### config.mk
export PLATFORM = asap7
export DESIGN_NAME = trap_dump_ctrl
export DESIGN_NICKNAME = d
export VERILOG_FILES = /design/src/rtl/trap_dump_ctrl.sv
export SDC_FILE = /design/constraint.sdc
export NUM_CORES = 1
export LEC_CHECK = 0
export CORE_ASPECT_RATIO = 0.6
export CORE_UTILIZATION = 57
export CORNER = BC
export CTS_CLUSTER_SIZE = 20
export DETAILED_ROUTE_END_ITERATION = 7
export DONT_BUFFER_PORTS = 1
export GPL_TIMING_DRIVEN = 0
export HOLD_SLACK_MARGIN = 12.0
export PLACE_DENSITY = 0.78
export SETUP_SLACK_MARGIN = 5.0
export SLEW_MARGIN = 20
export SYNTH_ARGS = -nofsm -noshare
export SYNTH_HDL_FRONTEND = slang
export SYNTH_SLANG_ARGS = --single-unit
export TNS_END_PERCENT = 1
### constraint.sdc
# times in ps, capacitances in fF
create_clock -name clock -period 286 [get_ports clock]
set_input_delay 14.3 -clock clock [delete_from_list [all_inputs] [get_ports clock]]
set_output_delay 14.3 -clock clock [all_outputs]
set_load 3 [all_outputs]
### src/rtl/trap_dump_ctrl.sv
// trap_dump_ctrl: halts on trap word, drains, dumps a DMEM window
// over valid/ready; cycle watchdog flags programs that never trap.
//
// Ports:
//   clock, reset               rising-edge clock, sync active-high reset
//   instr_in, instr_valid      decode-stage instruction stream
//   halt_req                   freeze-fetch request (sticky)
//   mem_rd_en, mem_addr        one-cycle DMEM read strobe and address
//   mem_rd_data                DMEM data, one cycle after mem_rd_en
//   dump_valid, dump_ready     beat handshake
//   dump_addr, dump_data       beat payload
//   dump_last                  final beat marker
//   busy, done, timeout        status flags
//
// Optional build macro: DUMP_CHECKSUM_EN appends one checksum beat
// (sum of dumped words) after the last data word.

module trap_dump_ctrl #(
    parameter int                WORD_W      = 32,
    parameter int                ADDR_W      = 32,
    parameter logic [WORD_W-1:0] TRAP_WORD   = 32'h44000300,
    parameter int                DRAIN_CYC   = 5,
    parameter int                DUMP_BASE   = 8192,
    parameter int                DUMP_WORDS  = 10,
    parameter int                STRIDE      = 4,
    parameter int                TIMEOUT_CYC = 25000
) (
    input  logic              clock,
    input  logic              reset,
    input  logic [WORD_W-1:0] instr_in,
    input  logic              instr_valid,
    output logic              halt_req,
    output logic              mem_rd_en,
    output logic [ADDR_W-1:0] mem_addr,
    input  logic [WORD_W-1:0] mem_rd_data,
    output logic              dump_valid,
    input  logic              dump_ready,
    output logic [ADDR_W-1:0] dump_addr,
    output logic [WORD_W-1:0] dump_data,
    output logic              dump_last,
    output logic              busy,
    output logic              done,
    output logic              timeout
);

    localparam logic [2:0] S_IDLE  = 3'd0;
    localparam logic [2:0] S_DRAIN = 3'd1;
    localparam logic [2:0] S_RD    = 3'd2;
    localparam logic [2:0] S_WT    = 3'd3;
    localparam logic [2:0] S_OUT   = 3'd4;
    localparam logic [2:0] S_DONE  = 3'd5;
    localparam logic [2:0] S_TMO   = 3'd6;

    localparam logic [ADDR_W-1:0] BASE = ADDR_W'(DUMP_BASE);
    localparam logic [ADDR_W-1:0] STEP = ADDR_W'(STRIDE);
    localparam logic [31:0] DRAIN_LAST = 32'(DRAIN_CYC - 1);
    localparam logic [31:0] IDX_LAST   = 32'(DUMP_WORDS - 1);
    localparam logic [31:0] WDOG_LAST  = 32'(TIMEOUT_CYC - 1);

    // With no drain interval the single DRAIN cycle doubles as
    // the first read, so the first beat lands 3 cycles after trap.
    localparam bit DRAIN_RD = (DRAIN_CYC == 0) && (DUMP_WORDS != 0);

    logic [2:0]  state;
    logic [31:0] wdog;
    logic [31:0] dcnt;
    logic [31:0] idx;
    logic        trap;

`ifdef DUMP_CHECKSUM_EN
    logic [WORD_W-1:0] sum;
    logic              csum_beat;
`endif

    assign trap = instr_valid && (instr_in == TRAP_WORD);

    always_ff @(posedge clock) begin
        if (reset) begin
            state      <= S_IDLE;
            wdog       <= '0;
            dcnt       <= '0;
            idx        <= '0;
            halt_req   <= 1'b0;
            mem_rd_en  <= 1'b0;
            mem_addr   <= '0;
            dump_valid <= 1'b0;
            dump_addr  <= '0;
            dump_data  <= '0;
            dump_last  <= 1'b0;
            busy       <= 1'b0;
            done       <= 1'b0;
            timeout    <= 1'b0;
`ifdef DUMP_CHECKSUM_EN
            sum        <= '0;
            csum_beat  <= 1'b0;
`endif
        end else begin
            mem_rd_en <= 1'b0;
            unique case (state)
                S_IDLE: begin
                    wdog <= wdog + 32'd1;
                    // trap beats the watchdog on the same cycle
                    if (trap) begin
                        state    <= S_DRAIN;
                        halt_req <= 1'b1;
                        busy     <= 1'b1;
                        dcnt     <= '0;
                        if (DRAIN_RD) begin
                            mem_rd_en <= 1'b1;
                            mem_addr  <= BASE;
                        end
                    end else if (TIMEOUT_CYC != 0 &&
                                 wdog == WDOG_LAST) begin
                        state   <= S_TMO;
                        timeout <= 1'b1;
                        done    <= 1'b1;
                    end
                end
                S_DRAIN: begin
                    dcnt <= dcnt + 32'd1;
                    if (DRAIN_CYC == 0 || dcnt == DRAIN_LAST) begin
                        if (DRAIN_RD) begin
                            state <= S_WT;
                        end else if (DUMP_WORDS != 0) begin
                            state     <= S_RD;
                            mem_rd_en <= 1'b1;
                            mem_addr  <= BASE;
                        end else begin
`ifdef DUMP_CHECKSUM_EN
                            state      <= S_OUT;
                            dump_valid <= 1'b1;
                            dump_addr  <= BASE;
                            dump_data  <= sum;
                            dump_last  <= 1'b1;
                            csum_beat  <= 1'b1;
`else
                            state <= S_DONE;
                            done  <= 1'b1;
                            busy  <= 1'b0;
`endif
                        end
                    end
                end
                S_RD: begin
                    state <= S_WT;
                end
                S_WT: begin
                    state      <= S_OUT;
                    dump_valid <= 1'b1;
                    dump_addr  <= mem_addr;
                    dump_data  <= mem_rd_data;
`ifdef DUMP_CHECKSUM_EN
                    sum        <= sum + mem_rd_data;
                    dump_last  <= 1'b0;
`else
                    dump_last  <= (idx == IDX_LAST);
`endif
                end
                S_OUT: begin
                    if (dump_ready) begin
                        idx        <= idx + 32'd1;
                        dump_valid <= 1'b0;
                        dump_last  <= 1'b0;
`ifdef DUMP_CHECKSUM_EN
                        if (csum_beat) begin
                            state <= S_DONE;
                            done  <= 1'b1;
                            busy  <= 1'b0;
                        end else if (idx == IDX_LAST) begin
                            // checksum beat needs no DMEM read
                            dump_valid <= 1'b1;
                            dump_addr  <= dump_addr + STEP;
                            dump_data  <= sum;
                            dump_last  <= 1'b1;
                            csum_beat  <= 1'b1;
                        end else begin
                            state     <= S_RD;
                            mem_rd_en <= 1'b1;
                            mem_addr  <= dump_addr + STEP;
                        end
`else
                        if (idx == IDX_LAST) begin
                            state <= S_DONE;
                            done  <= 1'b1;
                            busy  <= 1'b0;
                        end else begin
                            state     <= S_RD;
                            mem_rd_en <= 1'b1;
                            mem_addr  <= dump_addr + STEP;
                        end
`endif
                    end
                end
                S_DONE, S_TMO: begin
                end
                default: begin
                    state <= S_IDLE;
                end
            endcase
        end
    end

endmodule

==> impl_metrics.toml, run 1 <==
[floorplan]
core_um2 = 240
fp.dieH_um = 14.2
dieArea_um2 = 315
ios = 171
initial_core_util = 0.586
die_w_um = 22.3
num_rows = 44

[power]
vdd_drop_max_uv = 6310
powerDensity_mw_per_mm2 = 18100
leakage_nw = 111

[global_route]
grt_pass1_vias = 9709
grt_max_degree = 13
grt_pass1_wl_mm = 4.99
grt_overflow = 0
grt_usage = 0.122

[placed_design]
dpl.hpwl_mm = 2.19
dpl_worst_slack_ps = -21.7
finalWeightedCongestion = 0.577
io_buffers = 0
dp.cells = 1180

[worst_setup_path]
r2r_end = "wdog[25]"
rr_worst_depth = 9
rrSetupSlack_ps = 4
crit_arrival_ps = 344
startpoint_type = "register"
r2r_start = "state[1]"
required_ps = 348
worstPathMaxFanout = 10
cp-end-kind = "register"
critPathKind = "register to register"

[finish]
syn2layout_area_growth_pct = 14.9
drive_gt1_frac = 0.425
num_antenna_cells = 0
final_nets = 1349
instances_no_fill = 1385
multi_input_area_um2 = 70.8
fillCellCount = 1139
utilization = 0.673
register_area_um2 = 59.0

[detailed_routing]
routed-wl-m4_um = 464
wirelength_mm = 3.28
drc = 0
via_per_inst = 7.89
antenna_left = 0
wl_per_cell_um = 2.37
vias = 10925
dr_wl_m3_mm = 1.46
wl_m2_mm = 1.23
drtIter0Drc = 288
dr.pass1.iters = 4

[clock_tree]
insertion_delay_ps = 72
ctsLongestPathBuffers = 3
h-tree-depth = 1
clkSinkCount = 202
clk_pin_slew_worst_paths_ps = 14
root_buffer = "BUFx4"
cts_tree = "done"
numCtsBuffers = 22

[yosys]
synth-xor-area-share = 0.0514
ys_ff_latch = 202
syn-cell-area_um2 = 141
synth.area.top_cells = "DFFHQNx1 (42%), OA211x2 (6.0%), NAND2x1 (4.7%)"
synthCells = 1092
avgSynthCellArea_um2 = 0.129
async_flop_share = 0
yosysTopAreaCell = "DFFHQNx1"
synth_top_flop_cell = "DFFHQNx1"
synth_fp_nets = 1160
synth_compound_area_frac = 0.156
yosys.cell_count.top_type = "DFFHQNx1"
synth_common_cells = "DFFHQNx1 (202), INVx1 (145), NAND2x1 (75)"
synth_warnings = 1
yosys.area_share.simple = 0.294
ys_types = 34
synth_comb_area_leader = "simple AND/OR/NAND/NOR gates"
synth-adder-area-share = 0
yosysSeqAreaShare = 0.419
synth_top_area_share = 0.419

[timing]
tightest_slew_ps = 57.5
min_period_ps = 282
hold_violations = 0
post-route-period-util = 0.985
fin_ws_ps = 4.25
max_freq_ghz = 3.55
rsz0062_at_grt = "true"
finalSetupViolations = 0
clock_skew_ps = 4.91
slew_headroom = 0.820
drv_slew = 0

[hold_path]
whs_endpoint = "state[0]"
hp-start = "instr_in[15]"
min_path_type = "input pin to register"
worstHoldPathCells = 5

[job]
drv_cap = 0

[status]
outcome = "finished, final reports clean"
[kinds of logic after synthesis]
kind of cell / after synthesis
and+or+nand+nor: 446
xor gates and xnor gates: 45
buffers and inverters: 209
AOI/OAI and AO/OA: 190
DFF: 202
[metal layers]
metal / GRT usage / part of all wire / vias to the layer above
M1: - / - / 4122
M2: 0.295 / 0.37 / 5805
M3: 0.230 / 0.44 / 843
M4: 0.0466 / 0.14 / 153
M5: 0.0234 / 0.040 / 2
M6: 0 / 0.00061 / 0
M7: 0 / 0 / -
[power breakdown]
part	leakage [nW]	total [mW]	internal (mW)	switching [mW]
Combinational	73.7	0.793	0.351	0.441
Sequential	33.4	1.31	1.24	0.0726
Clock	4.28	0.816	0.436	0.380
[through the flow]
stage,power [mW],cell area [um2],TNS [ps],hold WS [ps]
floorplan,1.93,141,-20.5,17.9
detailed placement,2.02,143,-426,20.1
CTS,2.88,160,0,12.7
global route,2.99,161,-2.47,12.7
finish,2.92,161,0,14.9
global placement,2.01,143,-385,20.1
[cells in the final DEF (no fill, tap or decap), types with 2 or more instances in the layout]
cell type,n
OR3x1,64
XNOR2x2,16
OAI21x1,35
OA211x2,72
OR4x1,42
BUFx8,20
AND2x2,62
AO221x1,4
OR2x2,61
NAND2x1,75
BUFx2,213
XOR2x2,29
DFFHQNx2,4
OR5x1,20
BUFx6f,7
AND4x1,23
NAND3x1,2
BUFx3,19
AND5x1,8
BUFx4f,6
AO21x1,11
AND3x1,53
OR3x2,4
BUFx4,3
NOR3x1,3
OR4x2,3
INVx1,144
NOR2x1,22
AOI21x1,21
AO32x1,17
INVx3,2
OA21x2,24
DFFHQNx1,198
[state kept, by name, indices dropped and copies added (netlist names), 3 cells and up]
register	cells
mem_addr	32
dump_data	32
wdog	32
dump_addr	32
idx	32
dcnt	32
state	3
[how the worst max path moves through the flow]
| stage | startpoint | to | slack [ps] | cells past startpoint |
|---|---|---|---|---|
| after floorplan | wdog[1] | wdog[25] | -4 | 8 |
| after global placement | dcnt[1] | dcnt[29] | -20 | 7 |
| after detailed placement | dcnt[1] | dcnt[29] | -22 | 7 |
| after CTS | dcnt[0] | dcnt[31] | 1 | 8 |
| after global routing | state[0] | wdog[25] | -1 | 9 |
| final | state[1] | wdog[25] | 4 | 9 |
[timing repair]
action | CTS | global route
hold buffers | 149 | 0
pin swaps | 18 | 14
setup buffers | 6 | 11
endpoints found under the hold margin | 168 | 0
resized for setup | 12 | 9
endpoints found under the setup margin | 37 | 30
[cell type report]
| type | count | share of cell area |
|---|---|---|
| plain buffers | 63 | 0.0314 |
| clock buffers | 39 | 0.0324 |
| clock inverters | 1 | 0.000451 |
| multi-input cells | 681 | 0.438 |
| inverters | 145 | 0.0395 |
| repair buffers | 166 | 0.0768 |
| well taps | 88 | 0.0159 |
| flip-flops and latches | 202 | 0.365 |
[worst max-delay path: stages, from the launching register on]
cell and delay, ps:
DFFHQNx1 39, BUFx6f 17, NAND3x2 13, OR3x2 30, OR5x1 37, OR5x1 42, BUFx6f 21, OR4x1 28
XOR2x2 24, AND2x2 14
Note: power is estimated with default switching activity, not from simulation.
==> run 2: changes to the inputs <==
--- a/config.mk
+++ b/config.mk
@@ -6,14 +6,14 @@
 export NUM_CORES = 1
 export LEC_CHECK = 0
 export CORE_ASPECT_RATIO = 0.6
-export CORE_UTILIZATION = 57
+export CORE_UTILIZATION = 55
 export CORNER = BC
 export CTS_CLUSTER_SIZE = 20
 export DETAILED_ROUTE_END_ITERATION = 7
 export DONT_BUFFER_PORTS = 1
 export GPL_TIMING_DRIVEN = 0
 export HOLD_SLACK_MARGIN = 12.0
-export PLACE_DENSITY = 0.78
+export PLACE_DENSITY = 0.76
 export SETUP_SLACK_MARGIN = 5.0
 export SLEW_MARGIN = 20
 export SYNTH_ARGS = -nofsm -noshare
==> impl_metrics.toml, run 2 (synthesis gave the netlist of run 1 again) <==
[clock_tree]
insertion_delay_ps = 73
h-tree-depth = 1
numCtsBuffers = 22
cts_tree = "done"
ctsLongestPathBuffers = 3
clkSinkCount = 202
root_buffer = "BUFx4"
clk_pin_slew_worst_paths_ps = 13

[finish]
utilization = 0.647
final_nets = 1352
instances_no_fill = 1385
final_cell_mix = "BUFx2 (207), DFFHQNx1 (197), INVx1 (144)"
drive_gt1_frac = 0.424
num_antenna_cells = 0
final_common_cell = "BUFx2"
syn2layout_area_growth_pct = 15.1

[global_route]
grt_pass1_vias = 9614
grt_usage = 0.115
grt_overflow = 0
grt_max_degree = 13
grt_pass1_wl_mm = 4.87

[worst_setup_path]
worstPathMaxFanout = 9
crit_arrival_ps = 344
cp-end-kind = "register"
required_ps = 347
critPathKind = "register to register"
startpoint_type = "register"

[placed_design]
dp.cells = 1182
finalWeightedCongestion = 0.569
io_buffers = 0
dpl.hpwl_mm = 2.18
dpl_worst_slack_ps = -21.4

[timing]
post-route-period-util = 0.990
hold_violations = 0
finalHoldWorstSlack_ps = 14.6
min_period_ps = 283
fin_ws_ps = 2.99
slew_headroom = 0.809
tightest_slew_ps = 61.3
clock_skew_ps = 6.52
tns_ps = 0
rsz0062_at_grt = "true"
max_freq_ghz = 3.53
finalSetupViolations = 0
drv_slew = 0

[detailed_routing]
wl_per_cell_um = 2.30
vias = 10721
drc = 0
via_per_inst = 7.74
wirelength_mm = 3.19
antenna_left = 0
drtIter0Drc = 239
dr.pass1.iters = 4

[floorplan]
initial_core_util = 0.562
dieArea_um2 = 325
fp.dieH_um = 14.4
die_w_um = 22.6
core_um2 = 250
num_rows = 45
ios = 171

[power]
powerDensity_mw_per_mm2 = 18000
vdd_drop_max_uv = 7390
leakage_nw = 113

[status]
outcome = "finished, final reports clean"

[hold_path]
min_path_type = "input pin to register"

[job]
drv_cap = 0
## run 2: per-layer routing
metal  global-route usage  up-vias  routed length [um]
M7                      0        -                   0
M6                      0        0                   0
M5                 0.0245        0                 134
M4                 0.0434      140                 435
M3                  0.206      774                1370
M2                  0.290     5685                1250
M1                      -     4122                   -
## run 2: final timing paths
check / slack [ps] / startpoint / cells after the start / endpoint
setup / recovery: 3 / state[1] / 9 / wdog[25]
hold / removal: 15 / instr_in[14] / 4 / dcnt[29]
setup reg to reg: 3 / state[1] / 9 / wdog[25]
hold reg to reg: 37 / done / 1 / done
## run 2: through the flow
step                      power (mW)  instance area [um2]
after floorplan                 1.93                  141
after global placement          2.01                  143
after detailed placement        2.01                  143
after CTS                       2.90                  160
after global routing            2.99                  162
final                           2.92                  162
## run 2: cell type report
type / instances / area [um2]
plain buffers: 63 / 5.02
clock buffers: 35 / 5.28
fillers: 1221 / 88.2
inverters: 145 / 6.37
multi-input cells: 681 / 70.8
flip-flops and latches: 202 / 59.0
well taps: 90 / 2.62
repair buffers: 169 / 12.7
## run 2: what timing repair did
action,CTS,global route
setup buffers,10,13
hold endpoints to repair,166,0
resized for setup,8,11
hold buffers,146,0
endpoints found under the setup margin,38,37
pin swaps,7,16
## run 2: report_power, final
group	switching [mW]	internal, mW	total, mW
Sequential	0.0709	1.24	1.31
Combinational	0.433	0.343	0.776
Clock	0.370	0.459	0.828
## run 2: critical path: stages (launching register included)
cell      delay, ps
DFFHQNx1         39
BUFx6f           18
NAND3x2          13
OR3x2            33
OR5x1            38
OR5x1            43
BUFx6f           18
OR4x1            27
XOR2x2           24
AND2x2           14
==> run 3: changes to the inputs <==
--- a/config.mk
+++ b/config.mk
@@ -6,14 +6,14 @@
 export NUM_CORES = 1
 export LEC_CHECK = 0
 export CORE_ASPECT_RATIO = 0.6
-export CORE_UTILIZATION = 55
+export CORE_UTILIZATION = 50
 export CORNER = BC
 export CTS_CLUSTER_SIZE = 20
 export DETAILED_ROUTE_END_ITERATION = 7
 export DONT_BUFFER_PORTS = 1
 export GPL_TIMING_DRIVEN = 0
 export HOLD_SLACK_MARGIN = 12.0
-export PLACE_DENSITY = 0.76
+export PLACE_DENSITY = 0.7
 export SETUP_SLACK_MARGIN = 5.0
 export SLEW_MARGIN = 20
 export SYNTH_ARGS = -nofsm -noshare
==> impl_metrics.toml, run 3 (synthesis gave the netlist of run 1 again) <==
[floorplan]
num_rows = 47
ios = 171
dieArea_um2 = 354
core_um2 = 274
fp.dieH_um = 15.0
die_w_um = 23.6
initial_core_util = 0.513

[detailed_routing]
wl_m2_mm = 1.30
routed-wl-m4_um = 380
vias = 10495
via_per_inst = 7.66
antenna_left = 0
dr.pass1.iters = 4
wirelength_mm = 3.16
drtIter0Drc = 328
drc = 0
dr_wl_m3_mm = 1.35
wl_per_cell_um = 2.30

[worst_setup_path]
crit_path_top_delay_cell = "OR5x1"
cp_top_family = "simple AND/OR/NAND/NOR gates"
cp-end-kind = "register"
worstPathMaxFanout = 9
rr_worst_depth = 9
required_ps = 337
crit_chain = "BUFx6f, NAND3x2, OR3x2, OR5x1, OR5x1, BUFx6f, OR4x1, XOR2x2, AND2x2"
startpoint_type = "register"
critPathKind = "register to register"
worst-path-stages = 9
crit_buf_inv = 2
crit_arrival_ps = 334
critPathMaxStageDelay_ps = 43

[finish]
num_antenna_cells = 0
final_nets = 1343
drive_gt1_frac = 0.417
syn2layout_area_growth_pct = 15.1
final_common_cell = "DFFHQNx1"
fillCellCount = 1399
utilization = 0.590
final_cell_mix = "DFFHQNx1 (196), BUFx2 (178), INVx1 (144)"

[global_route]
grt_max_degree = 22
grt_usage = 0.102
grt_overflow = 0
grt_pass1_vias = 9204
grt_pass1_wl_mm = 4.75

[timing]
drv_slew = 0
hold_violations = 0
finalSetupViolations = 0
post-route-period-util = 0.991
min_period_ps = 283
clock_skew_ps = 6.33
finalHoldWorstSlack_ps = 13.4
tns_ps = 0
rsz0062_at_grt = "true"
max_freq_ghz = 3.53
tightest_slew_ps = 56.1
slew_headroom = 0.825

[clock_tree]
root_buffer = "BUFx8"
clk_pin_slew_worst_paths_ps = 14
clkSinkCount = 202
numCtsBuffers = 14
cts_tree = "done"
insertion_delay_ps = 63
ctsLongestPathBuffers = 3
h-tree-depth = 1

[power]
vdd_drop_max_uv = 11700
leakage_nw = 115
powerDensity_mw_per_mm2 = 18300

[hold_path]
worstHoldPathCells = 5
min_path_type = "input pin to register"

[job]
drv_cap = 0

[placed_design]
io_buffers = 0
dpl.hpwl_mm = 2.22
finalWeightedCongestion = 0.584

[status]
outcome = "finished, final reports clean"
[run 3: report_power, final]
part / total [mW] / switching, mW / internal, mW / leakage [nW]
Clock: 0.830 / 0.390 / 0.441 / 4.65
Combinational: 0.812 / 0.442 / 0.370 / 76.5
Sequential: 1.31 / 0.0687 / 1.24 / 33.5
[run 3: layout make-up]
type	instances	area, um2	share of cell area
multi-input cells	681	70.8	0.438
flip-flops and latches	202	59.0	0.365
repair buffers	168	13.0	0.0807
inverters	145	6.37	0.0394
plain buffers	63	4.96	0.0306
clock buffers	16	4.45	0.0275
well taps	94	2.74	0.0169
clock inverters	1	0.408	0.00252
[run 3: final timing paths]
kind / start / end / slack [ps]
max: state[1] / wdog[25] / 3
min: mem_rd_data[25] / dump_data[25] / 13
max reg2reg: state[1] / wdog[25] / 3
min reg2reg: done / done / 37
[run 3: worst min-delay path, delay by kind of cell]
family | cells | cell delay [ps]
buffers and inverters | 3 | 33
AND/OR/NAND/NOR | 1 | 13
AO/OA/AOI/OAI | 1 | 16
[run 3: repair_timing]
action | 4_1_cts | 5_1_grt
hold buffers | 118 | 3
setup endpoints to repair | 38 | 41
hold endpoints to repair | 99 | 2
pin swaps | 10 | 14
setup buffers | 11 | 36
resized for setup | 10 | 9
[run 3: stage by stage]
step / cells / worst slack, ps / total power, mW / cell area [um2]
after floorplan: 1092 / -4.42 / 1.93 / 141
after global placement: 1186 / -19.4 / 2.01 / 144
after detailed placement: 1186 / -20.9 / 2.02 / 144
after CTS: 1332 / 0.928 / 2.90 / 158
after global routing: 1370 / 1.70 / 3.02 / 162
final: 1370 / 2.57 / 2.95 / 162
[run 3: layer usage]
layer  vias to the layer above  track usage
M6                           0            0
M5                           2       0.0219
M7                           -            0
M4                         127       0.0297
M1                        4094            -
M3                         707        0.185
M2                        5565        0.264
